$ cat config.mk
export PLATFORM = ihp-sg13g2
export DESIGN_NAME = stage4_accum_part_flat
export DESIGN_NICKNAME = d
export VERILOG_FILES = /design/src/rtl/stage4_accum_pkg.sv /design/src/rtl/stage4_accum_part_if.sv /design/src/rtl/stage4_warmup_ctr.sv /design/src/rtl/stage4_accum_part.sv /design/src/flat_wrapper.sv
export SDC_FILE = /design/constraint.sdc
export NUM_CORES = 1
export LEC_CHECK = 0
export ABC_AREA = 1
export BUFFER_PORTS_ARGS = -buffer_cell sg13g2_buf_1
export CAP_MARGIN = 5
export CORE_ASPECT_RATIO = 0.8
export CORE_MARGIN = 30
export CORE_UTILIZATION = 57
export DETAILED_ROUTE_END_ITERATION = 10
export PLACE_DENSITY = 0.81
export SYNTH_ARGS = -nofsm -noshare
export SYNTH_HDL_FRONTEND = slang
export SYNTH_SLANG_ARGS = --single-unit
$ cat constraint.sdc
create_clock -name SYS_CLK -period 3.11 [get_ports SYS_CLK]
set_clock_uncertainty 0.15 [all_clocks]
set_input_delay 0.4665 -clock SYS_CLK [delete_from_list [all_inputs] [get_ports SYS_CLK]]
set_output_delay 0.4665 -clock SYS_CLK [all_outputs]
set_load 0.005 [all_outputs]
$ cat src/rtl/stage4_accum_pkg.sv
// Shared types, default widths and arithmetic helpers for the stage-4 accumulator.
// Optional saturation is selected in the top with macro STAGE4_ACC_SAT_EN.
package stage4_accum_pkg;

    localparam int unsigned DATA_WIDTH_DEF     = 26;
    localparam int unsigned ACC_WIDTH_DEF      = 32;
    localparam int unsigned WARMUP_SAMPLES_DEF = 27;

    typedef enum logic {
        WARMUP = 1'b0,
        RUN    = 1'b1
    } state_e;

    // Sign-extend the low 'width' bits of value to 64 bits (width in 1..64).
    function automatic logic [63:0] sign_extend(input logic [63:0] value, input int unsigned width);
        logic [63:0] upper;
        upper = ~64'd0 << width;
        return value[6'(width - 1)] ? (value | upper) : (value & ~upper);
    endfunction

    // A widened signed sum overflowed the narrow result when its top two bits differ.
    function automatic logic add_overflow(input logic sum_top, input logic sum_next);
        return sum_top ^ sum_next;
    endfunction

endpackage

$ cat src/rtl/stage4_accum_part_if.sv
// Sample-in / accumulator-out bus of the stage-4 integrator.
interface stage4_accum_part_if
    import stage4_accum_pkg::*;
#(
    parameter int unsigned DATA_WIDTH = DATA_WIDTH_DEF,
    parameter int unsigned ACC_WIDTH  = ACC_WIDTH_DEF
);
    logic                  CLR;
    logic                  DIN_VALID;
    logic [DATA_WIDTH-1:0] DATAIN;
    logic                  DOUT_VALID;
    logic [ACC_WIDTH-1:0]  DATAOUT;
    logic                  RUNNING;
    logic                  OVF;

    modport master (
        output CLR, DIN_VALID, DATAIN,
        input  DOUT_VALID, DATAOUT, RUNNING, OVF
    );

    modport slave (
        input  CLR, DIN_VALID, DATAIN,
        output DOUT_VALID, DATAOUT, RUNNING, OVF
    );
endinterface

$ cat src/rtl/stage4_warmup_ctr.sv
// Saturating warm-up sample counter; done_c flags that the count reaches COUNT_MAX this edge.
module stage4_warmup_ctr #(
    parameter int unsigned COUNT_MAX = 27
) (
    input  logic SYS_CLK,
    input  logic RESET_N,
    input  logic clr,
    input  logic inc,
    output logic done_c
);
    localparam int unsigned CW = (COUNT_MAX == 0) ? 1 : $clog2(COUNT_MAX + 1);
    localparam logic [CW-1:0] MAX_V = CW'(COUNT_MAX);

    logic [CW-1:0] count_q;
    logic [CW-1:0] count_d;

    always_comb begin
        count_d = count_q;
        if (clr) begin
            count_d = '0;
        end else if (inc && (count_q != MAX_V)) begin
            count_d = count_q + CW'(1);
        end
    end

    assign done_c = (count_d == MAX_V);

    always_ff @(posedge SYS_CLK or negedge RESET_N) begin
        if (!RESET_N) begin
            count_q <= '0;
        end else begin
            count_q <= count_d;
        end
    end

endmodule

$ cat src/rtl/stage4_accum_part.sv
// Stage-4 recursive accumulator y[n] = y[n-1] + x[n], gated by an upstream warm-up count.
// Define STAGE4_ACC_SAT_EN to clamp on overflow instead of two's-complement wrap.
module stage4_accum_part
    import stage4_accum_pkg::*;
#(
    parameter int unsigned DATA_WIDTH     = DATA_WIDTH_DEF,
    parameter int unsigned ACC_WIDTH      = ACC_WIDTH_DEF,
    parameter int unsigned WARMUP_SAMPLES = WARMUP_SAMPLES_DEF
) (
    input  logic SYS_CLK,
    input  logic RESET_N,
    stage4_accum_part_if.slave bus
);
    localparam int unsigned SW          = ACC_WIDTH + 1;
    localparam state_e      RESET_STATE = (WARMUP_SAMPLES == 0) ? RUN : WARMUP;
    localparam logic [ACC_WIDTH-1:0] ACC_POS_MAX = {1'b0, {(ACC_WIDTH-1){1'b1}}};
    localparam logic [ACC_WIDTH-1:0] ACC_NEG_MAX = {1'b1, {(ACC_WIDTH-1){1'b0}}};

    state_e               state_q;
    state_e               state_d;
    logic [ACC_WIDTH-1:0] acc_q;
    logic [ACC_WIDTH-1:0] acc_d;
    logic                 dout_valid_q;
    logic                 dout_valid_d;
    logic                 ovf_q;
    logic                 ovf_d;
    logic                 running_q;
    logic                 running_d;

    logic [SW-1:0]        sum_c;
    logic                 ovf_c;
    logic                 ctr_inc_c;
    logic                 ctr_done_c;

    // Full-precision sum of the accumulator and the incoming sample.
    assign sum_c = SW'(sign_extend(64'(bus.DATAIN), DATA_WIDTH))
                 + SW'(sign_extend(64'(acc_q), ACC_WIDTH));
    assign ovf_c = add_overflow(sum_c[SW-1], sum_c[SW-2]);

    // Clear wins over a coincident sample, so that sample is never counted.
    assign ctr_inc_c = bus.DIN_VALID && !bus.CLR && (state_q == WARMUP);

    stage4_warmup_ctr #(
        .COUNT_MAX (WARMUP_SAMPLES)
    ) u_warmup_ctr (
        .SYS_CLK (SYS_CLK),
        .RESET_N (RESET_N),
        .clr     (bus.CLR),
        .inc     (ctr_inc_c),
        .done_c  (ctr_done_c)
    );

    always_ff @(posedge SYS_CLK or negedge RESET_N) begin
        if (!RESET_N) begin
            state_q <= RESET_STATE;
        end else begin
            state_q <= state_d;
        end
    end

    always_comb begin
        state_d = state_q;
        if (bus.CLR) begin
            state_d = RESET_STATE;
        end else begin
            case (state_q)
                WARMUP:  if (ctr_done_c) state_d = RUN;
                RUN:     state_d = RUN;
                default: state_d = RESET_STATE;
            endcase
        end
    end

    always_comb begin
        acc_d        = acc_q;
        dout_valid_d = 1'b0;
        ovf_d        = ovf_q;
        running_d    = (state_d == RUN);
        if (bus.CLR) begin
            acc_d = '0;
            ovf_d = 1'b0;
        end else if ((state_q == RUN) && bus.DIN_VALID) begin
            dout_valid_d = 1'b1;
            ovf_d        = ovf_q | ovf_c;
`ifdef STAGE4_ACC_SAT_EN
            if (ovf_c) begin
                acc_d = sum_c[SW-1] ? ACC_NEG_MAX : ACC_POS_MAX;
            end else begin
                acc_d = sum_c[ACC_WIDTH-1:0];
            end
`else
            acc_d = sum_c[ACC_WIDTH-1:0];
`endif
        end
    end

    always_ff @(posedge SYS_CLK or negedge RESET_N) begin
        if (!RESET_N) begin
            acc_q        <= '0;
            dout_valid_q <= 1'b0;
            ovf_q        <= 1'b0;
            running_q    <= (RESET_STATE == RUN);
        end else begin
            acc_q        <= acc_d;
            dout_valid_q <= dout_valid_d;
            ovf_q        <= ovf_d;
            running_q    <= running_d;
        end
    end

    assign bus.DATAOUT    = acc_q;
    assign bus.DOUT_VALID = dout_valid_q;
    assign bus.OVF        = ovf_q;
    assign bus.RUNNING    = running_q;

`ifndef STAGE4_ACC_SAT_EN
    logic unused_sat_consts;
    assign unused_sat_consts = ^{ACC_POS_MAX, ACC_NEG_MAX};
`endif

endmodule

$ cat src/flat_wrapper.sv
// flat-port wrapper written by rule: the top's interface ports become plain ports
module stage4_accum_part_flat import stage4_accum_pkg::*;
#(
    parameter int unsigned DATA_WIDTH     = DATA_WIDTH_DEF,
    parameter int unsigned ACC_WIDTH      = ACC_WIDTH_DEF,
    parameter int unsigned WARMUP_SAMPLES = WARMUP_SAMPLES_DEF
)
  (SYS_CLK, RESET_N, bus_CLR, bus_DIN_VALID, bus_DATAIN, bus_DOUT_VALID, bus_DATAOUT, bus_RUNNING, bus_OVF);
  stage4_accum_part_if #(.DATA_WIDTH(DATA_WIDTH), .ACC_WIDTH(ACC_WIDTH)) bus_i ();
  input  logic SYS_CLK;
  input  logic RESET_N;
  input wire logic [$bits(bus_i.CLR)-1:0] bus_CLR;
  input wire logic [$bits(bus_i.DIN_VALID)-1:0] bus_DIN_VALID;
  input wire logic [$bits(bus_i.DATAIN)-1:0] bus_DATAIN;
  output wire logic [$bits(bus_i.DOUT_VALID)-1:0] bus_DOUT_VALID;
  output wire logic [$bits(bus_i.DATAOUT)-1:0] bus_DATAOUT;
  output wire logic [$bits(bus_i.RUNNING)-1:0] bus_RUNNING;
  output wire logic [$bits(bus_i.OVF)-1:0] bus_OVF;
  assign bus_i.CLR = bus_CLR;
  assign bus_i.DIN_VALID = bus_DIN_VALID;
  assign bus_i.DATAIN = bus_DATAIN;
  assign bus_DOUT_VALID = bus_i.DOUT_VALID;
  assign bus_DATAOUT = bus_i.DATAOUT;
  assign bus_RUNNING = bus_i.RUNNING;
  assign bus_OVF = bus_i.OVF;
  stage4_accum_part #(.DATA_WIDTH(DATA_WIDTH), .ACC_WIDTH(ACC_WIDTH), .WARMUP_SAMPLES(WARMUP_SAMPLES)) u_core (.SYS_CLK(SYS_CLK), .RESET_N(RESET_N), .bus(bus_i));
endmodule
==> impl_metrics.yaml, run 1 <==
logic_synthesis:
  syn_inst: 483
  muxShareOfSynthArea_pct: 0
  synth.yosys.seq_area_share_pct: 35.4
  synth_comb_area_leader: "simple AND/OR/NAND/NOR gates"
  synthXorXnorAreaFrac_pct: 2.10
  yosys.area.top_type_share_pct: 35.4
  synth_compound_area_share_pct: 16.3
  post_synth_main_area_contributors: "dfrbpq_1, inv_1, nor2_1"
  avgSynthCellArea_um2: 11.5
  synthesis.nets: 513
  yosys.cell_types.count: 23
  synthesis.yosys.warnings: 1
  cell_type_with_the_highest_aggregate_area_in_the_netlist: "dfrbpq_1"
  synth.cell_area_um2: 5540
  yosys_register_bits: 40
  synth_simple_gate_area_share_pct: 35.1
final_layout:
  antennaDiodeCount: 0
  layout.cells.most_common: "inv_1"
  final_layout_size_suffix_gt1_share_pct: 8.53
  seqCellArea_um2: 1960
  mostFrequentLayoutCells: "inv_1, buf_1, nor2_1"
  filler_cell_count: 539
  area_used_by_multi_input_combinational_logic_um2: 2960
  area_delta_synth_final_pct: 10.9
  final_net_count: 595
sta:
  fin_setup_tns_ns: 0
  fanout_violations: 0
  grt_setup_unrepaired: "false"
  final-hold-violation-count: 0
  final.min_clock_period_ns: 2.74
  maxSlewViolCount: 0
  fmax_mhz: 364
  finalCritPeriodShare_pct: 88.2
  timing.final.ws_setup_ns: 0.366
  max_slew_margin_pct: 88.5
  tightest_slew_ns: 0.290
  setup-violations-final: 0
floorplanning:
  initial_core_util_pct: 58.0
  std_cell_rows: 23
  die_width_um: 170
  design.die.area_um2: 25200
  die_h_um: 148
  design.core.area_um2: 9560
  taps: 0
  num_io_pins: 65
worst_setup_path:
  r2r_start: "u_core.bus.DATAOUT[0]"
  cp_max_fo: 4
  rrSetupSlack_ns: 0.47
  timing.rr.end: "u_core.bus.OVF"
  timing.critical_path.slowest_stage_cell: "nand3_1"
  cpMostUsedCell: "nand2_2"
  required_ns: 3.07
  cp-start-kind: "input port"
  endpoint_kind: "flop"
  worst_path_largest_cell_delay_ns: 0.15
  setup.worst_path.class: "input port to flop"
  crit_arrival_ns: 2.70
  r2r.worst_path.cells: 32
route:
  via_count: 3120
  dr.pass1.iters: 5
  routedWlPerCell_um: 19.6
  detail_route.vias_per_cell: 5.54
  remaining_drc_errors: 0
  drt_iter0_drc: 186
  antenna_left: 0
  detail_route.wirelength_mm: 11.0
global_routing:
  antenna_found_initial: 0
  grt_start_max_net_pins: 9
  grt_overflow: 0
  grt_first_pass_wirelength_mm: 17.8
  first_global_vias: 3093
  grtUsageTotal_pct: 6.07
pwr:
  leakagePower_uw: 0.236
  cellPowerDensity_nw_per_um2: 161
  worst_ir_drop_vdd_uv: 1900
clocking:
  cts.reportedPaths.clkPinSlew_ns: 0.04
  cts_tree: "built"
  h-tree-depth: 3
  cts.hold.buffers_added: 0
  worstSkewPairLatency_ns: 0.23
  tritoncts_num_sinks: 40
  clock_tree.root_cell: "buf_4"
  postCtsSetupBuffers: 0
  post_cts_resized: 0
  cts.path.max_buffers: 2
  cts_buffers: 9
placed_design:
  place_worst_setup_slack_ns: 0.176
  dp.final_hpwl_mm: 9.32
  port_buffers: 64
  gp_congestion: 0.518
min_path:
  whs_endpoint: "u_core.bus.DATAOUT[0]"
  worstHoldPathType: "flop to flop"
  min_path_cells: 2
  timing.hold.worst.start: "u_core.bus.DATAOUT[0]"
run_status:
  run_status: "finished, final reports clean"
run:
  cap_viol_max_count: 0
## report_power, final
group	internal, uW	switching (uW)	total [uW]
clock	106	115	222
combinational	23.4	47.9	71.4
sequential	697	1.18	698
total	826	165	991
## cells in the mapped netlist
| library cell | count |
|---|---|
| a21o_1 | 3 |
| a21o_2 | 1 |
| a21oi_1 | 44 |
| and2_1 | 5 |
| buf_1 | 4 |
| buf_4 | 1 |
| buf_8 | 2 |
| dfrbpq_1 | 40 |
| inv_1 | 95 |
| inv_2 | 1 |
| nand2_1 | 69 |
| nand2_2 | 35 |
| nand2b_1 | 6 |
| nand3_1 | 34 |
| nand3b_1 | 1 |
| nand4_1 | 1 |
| nor2_1 | 71 |
| nor2_2 | 2 |
| nor2b_1 | 4 |
| nor3_1 | 5 |
| nor4_1 | 1 |
| o21ai_1 | 50 |
| xor2_1 | 8 |
## stage by stage
stage	cells	util [%]	power [uW]	cell area (um^2)	hold slack, ns
2_1_floorplan	483	-	750	5540	0.139
3_3_place_gp	554	62.9	776	6010	0.138
4_1_cts	563	64.3	1000	6150	0.166
3_5_place_dp	554	62.9	778	6010	0.154
5_1_grt	563	64.3	1030	6150	0.189
6_report	563	64.3	991	6150	0.165
## final cells by class
| class | instances | share of cell area [%] |
|---|---|---|
| clock buffers | 9 | 2.13 |
| inverters | 96 | 8.53 |
| multi-input cells | 340 | 48.2 |
| flip-flops and latches | 40 | 31.9 |
| repair buffers | 78 | 9.21 |
## metal layers
layer   vias up  routed length, um  GRT usage, %
Metal1     1695                  -             -
Metal2     1348               5600          14.6
Metal3       70               5020          10.2
Metal4        7                339             0
Metal5        -                 60             0
## worst max-delay path: cells and delay by family
| family | cells | cell delay (ns) |
|---|---|---|
| buffers and inverters | 1 | 0.07 |
| AND/OR/NAND/NOR | 31 | 2.00 |
| AO/OA/AOI/OAI | 1 | 0.14 |
## cells by family after synthesis
| logic type | Yosys count |
|---|---|
| buffers and inverters | 103 |
| AO/OA/AOI/OAI | 98 |
| AND/OR/NAND/NOR | 234 |
| XOR/XNOR | 8 |
| flip-flops | 40 |
## sequential cells by signal (all words and copies together) (netlist names)
name / count
u_core.bus.DATAOUT: 32
u_core.bus.OVF: 1
u_core.u_warmup_ctr.count_q: 5
u_core.state_q: 1
u_core.bus.DOUT_VALID: 1
## worst max path at each step
stage          slack, ns           from              to
2_1_floorplan       0.50  bus_DATAIN[0]  u_core.bus.OVF
3_3_place_gp        0.26  bus_DATAIN[0]  u_core.bus.OVF
3_5_place_dp        0.18  bus_DATAIN[0]  u_core.bus.OVF
4_1_cts             0.41  bus_DATAIN[0]  u_core.bus.OVF
5_1_grt             0.16  bus_DATAIN[0]  u_core.bus.OVF
6_report            0.37  bus_DATAIN[0]  u_core.bus.OVF
(Power assumes the default switching activity.)
==> run 2: changes to the inputs <==
--- a/config.mk
+++ b/config.mk
@@ -13,6 +13,7 @@
 export CORE_UTILIZATION = 57
 export DETAILED_ROUTE_END_ITERATION = 10
 export PLACE_DENSITY = 0.81
+export REMOVE_ABC_BUFFERS = 1
 export SYNTH_ARGS = -nofsm -noshare
 export SYNTH_HDL_FRONTEND = slang
 export SYNTH_SLANG_ARGS = --single-unit
==> run 2 against run 1 <==
  * Via count rose by 1.8%
  * Largest cell class unchanged
  * Combinational power rose by 2%
  * Clock power barely moved
  * Critical endpoint unchanged
  * Count of clock-buffer cells in the layout did not move
==> impl_metrics.yaml, run 2 (same netlist as run 1, synthesis figures left out) <==
run_status:
  run_status: "finished, final reports clean"
pwr:
  report.power.total_uw: 996
  leakagePower_uw: 0.238
  cellPowerDensity_nw_per_um2: 162
  worst_ir_drop_vdd_uv: 2250
clocking:
  worstSkewPairLatency_ns: 0.23
  h-tree-depth: 3
  cts.reportedPaths.clkPinSlew_ns: 0.04
  clock_tree.root_cell: "buf_4"
  post_cts_resized: 0
  postCtsSetupBuffers: 0
  cts.path.max_buffers: 2
  tritoncts_num_sinks: 40
  cts_buffers: 9
  cts_tree: "built"
  cts.hold.buffers_added: 0
route:
  detail_route.vias_per_cell: 5.64
  drt_iter0_drc: 152
  antenna_left: 0
  detail_route.wirelength_mm: 11.5
  remaining_drc_errors: 0
  routedWlPerCell_um: 20.4
  via_count: 3177
  dr.pass1.iters: 4
global_routing:
  grt_overflow: 0
  first_global_vias: 3152
  grt_start_max_net_pins: 9
  antenna_found_initial: 0
  grtUsageTotal_pct: 6.32
  grt_first_pass_wirelength_mm: 18.5
placed_design:
  port_buffers: 64
  gp_congestion: 0.513
  postPlaceCellArea_um2: 6010
  placedCellCount: 554
  dp.final_hpwl_mm: 9.66
sta:
  final-hold-violation-count: 0
  max_slew_margin_pct: 89.8
  setup-violations-final: 0
  final.min_clock_period_ns: 2.79
  fmax_mhz: 358
  maxSlewViolCount: 0
  finalCritPeriodShare_pct: 89.8
  grt_setup_unrepaired: "false"
  fanout_violations: 0
  tightest_slew_ns: 0.256
  fin_setup_tns_ns: 0
floorplanning:
  design.core.area_um2: 9560
  std_cell_rows: 23
  num_io_pins: 65
  die_width_um: 170
  taps: 0
  die_h_um: 148
  design.die.area_um2: 25200
  initial_core_util_pct: 58.0
worst_setup_path:
  cp-start-kind: "input port"
  crit_arrival_ns: 2.77
  worst_path_largest_cell_delay_ns: 0.17
  cpMostUsedCell: "nand2_2"
  timing.critical_path.slowest_stage_cell: "o21ai_1"
  setup.worst_path.class: "input port to flop"
  cp_max_fo: 4
  endpoint_kind: "flop"
  required_ns: 3.08
final_layout:
  final_design_area_no_fill_um2: 6150
  layout.cells.most_common: "inv_1"
  final_layout_size_suffix_gt1_share_pct: 8.53
  antennaDiodeCount: 0
  final_net_count: 595
  largest_reg_flops: 32
  area_delta_synth_final_pct: 10.9
  instances_no_fill: 563
  mostFrequentLayoutCells: "inv_1, buf_1, nor2_1"
  utilization_after_layout_pct: 64.3
run:
  cap_viol_max_count: 0
min_path:
  worstHoldPathType: "flop to flop"
-- run 2: routing by layer --
layer / global-route usage (%) / up-vias / wire length [um]
Metal1: - / 1694 / -
Metal2: 15.4 / 1408 / 5870
Metal3: 10.4 / 75 / 5190
Metal4: 0 / 0 / 424
Metal5: 0 / - / 0
-- run 2: critical path: cells and delay by family --
family / cells / cell delay [ns]
compound gates: 1 / 0.17
simple gates: 32 / 2.04
buf+inv: 1 / 0.07
-- run 2: worst paths after layout --
check	slack [ns]	cells after the start	from	end
max in group asynchronous	1.84	3	RESET_N	u_core.bus.DATAOUT[9]
hold / removal	0.16	2	u_core.bus.DATAOUT[0]	u_core.bus.DATAOUT[0]
hold reg to reg	0.16	2	u_core.bus.DATAOUT[0]	u_core.bus.DATAOUT[0]
setup / recovery	0.32	34	bus_DATAIN[0]	u_core.bus.OVF
setup reg to reg	0.43	33	u_core.bus.DATAOUT[0]	u_core.bus.OVF
min in group asynchronous	0.42	1	RESET_N	u_core.u_warmup_ctr.count_q[4]
-- run 2: final cells by class --
cell class                 count  area, um^2
multi-input combinational    340        2960
timing repair buffer          78         566
sequential                    40        1960
inverter                      96         524
clock buffer                   9         131
fill                         530        3410
-- run 2: where the power goes --
part / internal [uW] / switching, uW
sequential: 697 / 1.22
combinational: 23.4 / 49.2
clock: 106 / 119
total: 826 / 170
-- run 2: through the flow --
stage / setup slack [ns] / hold slack, ns
3_3_place_gp: 0.232 / 0.147
5_1_grt: 0.0544 / 0.186
3_5_place_dp: 0.115 / 0.153
6_report: 0.317 / 0.161
4_1_cts: 0.351 / 0.164
2_1_floorplan: 0.491 / 0.139
==> run 3: changes to the inputs <==
--- a/config.mk
+++ b/config.mk
@@ -12,8 +12,10 @@
 export CORE_MARGIN = 30
 export CORE_UTILIZATION = 57
 export DETAILED_ROUTE_END_ITERATION = 10
+export GPL_TIMING_DRIVEN = 0
 export PLACE_DENSITY = 0.81
 export REMOVE_ABC_BUFFERS = 1
 export SYNTH_ARGS = -nofsm -noshare
 export SYNTH_HDL_FRONTEND = slang
 export SYNTH_SLANG_ARGS = --single-unit
+export TNS_END_PERCENT = 5
==> run 3 against run 2 <==
  * Maximum frequency shrank 1.5%
  * Die area is the same
  * Clock power shrank 3%
  * Non-clock buffer count grew 5
  * Count of clock-buffer cells in the layout is the same
  * First-iteration DRC count grew 33%
  * Utilization grew 0.38 points
  * Highest routed layer unchanged
  * Sequential power is essentially flat
  * Hold slack gained 0.0088 ns
  * Routed wire length grew 2.0%
  * Combinational power grew 1%
==> impl_metrics.yaml, run 3 (same netlist as run 1, synthesis figures left out) <==
route:
  routedWlPerCell_um: 20.6
  dr.pass1.iters: 4
  detail_route.vias_per_cell: 5.59
  drt_iter0_drc: 202
  antenna_left: 0
  detail_route.wirelength_mm: 11.7
  remaining_drc_errors: 0
  via_count: 3176
floorplanning:
  std_cell_rows: 23
  design.core.area_um2: 9560
  num_io_pins: 65
  initial_core_util_pct: 58.0
  die_width_um: 170
  design.die.area_um2: 25200
  die_h_um: 148
  taps: 0
worst_setup_path:
  crit_arrival_ns: 2.80
  setup.worst_path.class: "input port to flop"
  endpoint_kind: "flop"
  cpMostUsedCell: "nand2_2"
  required_ns: 3.07
  timing.critical_path.slowest_stage_cell: "o21ai_1"
  r2r.worst_path.cells: 32
  cp-start-kind: "input port"
  cp_max_fo: 4
  worst_path_largest_cell_delay_ns: 0.16
pwr:
  power.switching_uw: 164
  power_frac_clock_pct: 22.1
  cellPowerDensity_nw_per_um2: 160
  sequentialPowerShare_pct: 70.5
  comb_power_share_pct: 7.4
  leakagePower_uw: 0.230
  power_switching_share_pct: 16.5
  p_int_uw: 827
  worst_ir_drop_vdd_uv: 2290
clocking:
  cts.hold.buffers_added: 0
  cts.path.max_buffers: 2
  worstSkewPairLatency_ns: 0.23
  post_cts_resized: 0
  tritoncts_num_sinks: 40
  clock_tree.root_cell: "buf_4"
  cts_tree: "built"
  h-tree-depth: 3
  cts.reportedPaths.clkPinSlew_ns: 0.04
  cts_buffers: 9
sta:
  setup-violations-final: 0
  fanout_violations: 0
  maxSlewViolCount: 0
  max_slew_margin_pct: 90.0
  final.min_clock_period_ns: 2.84
  tightest_slew_ns: 0.250
  finalCritPeriodShare_pct: 91.2
  fin_setup_tns_ns: 0
  grt_setup_unrepaired: "false"
  timing.final.ws_setup_ns: 0.274
  final-hold-violation-count: 0
  fmax_mhz: 353
global_routing:
  first_global_vias: 3132
  grtUsageTotal_pct: 6.44
  grt_first_pass_wirelength_mm: 18.7
  grt_start_max_net_pins: 9
  grt_overflow: 0
  antenna_found_initial: 0
placed_design:
  port_buffers: 64
  gp_congestion: 0.495
  dp.final_hpwl_mm: 9.61
  postPlaceCellArea_um2: 6040
  place_worst_setup_slack_ns: 0.0492
min_path:
  worstHoldPathType: "flop to flop"
  min_path_cells: 2
final_layout:
  area_delta_synth_final_pct: 11.6
  final_net_count: 600
  mostFrequentLayoutCells: "inv_1, buf_1, nor2_1"
  largest_reg_flops: 32
  layout.cells.most_common: "inv_1"
  final_design_area_no_fill_um2: 6180
  antennaDiodeCount: 0
  final_layout_size_suffix_gt1_share_pct: 8.45
run:
  cap_viol_max_count: 0
run_status:
  run_status: "finished, final reports clean"
run 3: changes by cell type in the layout (fill, tap and decap cells not counted), sizes merged:
cell  before  now
buf       87   92
run 3: path summary, 6_finish.rpt:
kind                                        from                        endpoint  slack, ns
max                                bus_DATAIN[0]                  u_core.bus.OVF       0.27
min reg2reg                u_core.bus.DATAOUT[0]           u_core.bus.DATAOUT[0]       0.17
min in group asynchronous                RESET_N  u_core.u_warmup_ctr.count_q[4]       0.53
max in group asynchronous                RESET_N          u_core.bus.DATAOUT[17]       1.89
max reg2reg                u_core.bus.DATAOUT[0]                  u_core.bus.OVF       0.38
min                        u_core.bus.DATAOUT[0]           u_core.bus.DATAOUT[0]       0.17
run 3: power groups by stage:
stage / logic [uW] / clock network [uW] / registers (uW)
CTS: 73.7 / 226 / 698
global placement: 66.4 / 0 / 707
finish: 73.5 / 219 / 698
global route: 83.2 / 241 / 698
detailed placement: 73.0 / 0 / 707
floorplan: 40.2 / 0 / 707
run 3: worst max-delay path, delay by kind of cell:
kind / cells / cell delay [ns]
AO/OA/AOI/OAI: 1 / 0.16
buffers and inverters: 1 / 0.07
AND/OR/NAND/NOR: 31 / 2.12
run 3: layout make-up:
class                      count  area (um^2)
fill                         559         3370
multi-input combinational    340         2960
sequential                    40         1960
timing repair buffer          83          602
inverter                      96          524
clock buffer                   9          131
run 3: per-stage QoR:
stage	std cells	hold WS, ns	total power (uW)	util [%]
after floorplan	476	0.139	747	-
after global placement	540	0.143	774	61.9
after detailed placement	557	0.155	780	63.2
after CTS	566	0.166	997	64.5
after global routing	568	0.184	1020	64.7
final	568	0.170	991	64.7
run 3: layer usage:
metal | global-route usage (%) | up-vias | wire length, um
Metal2 | 16.5 | 1384 | 6200
Metal3 | 10.0 | 81 | 5090
Metal5 | 0 | - | 0
Metal1 | - | 1711 | -
Metal4 | 0 | 0 | 418
run 3: repair_timing:
item                                    in CTS  in global routing
setup buffers                                0                  2
endpoints found under the setup margin       0                  2
endpoints found under the hold margin        0                  0
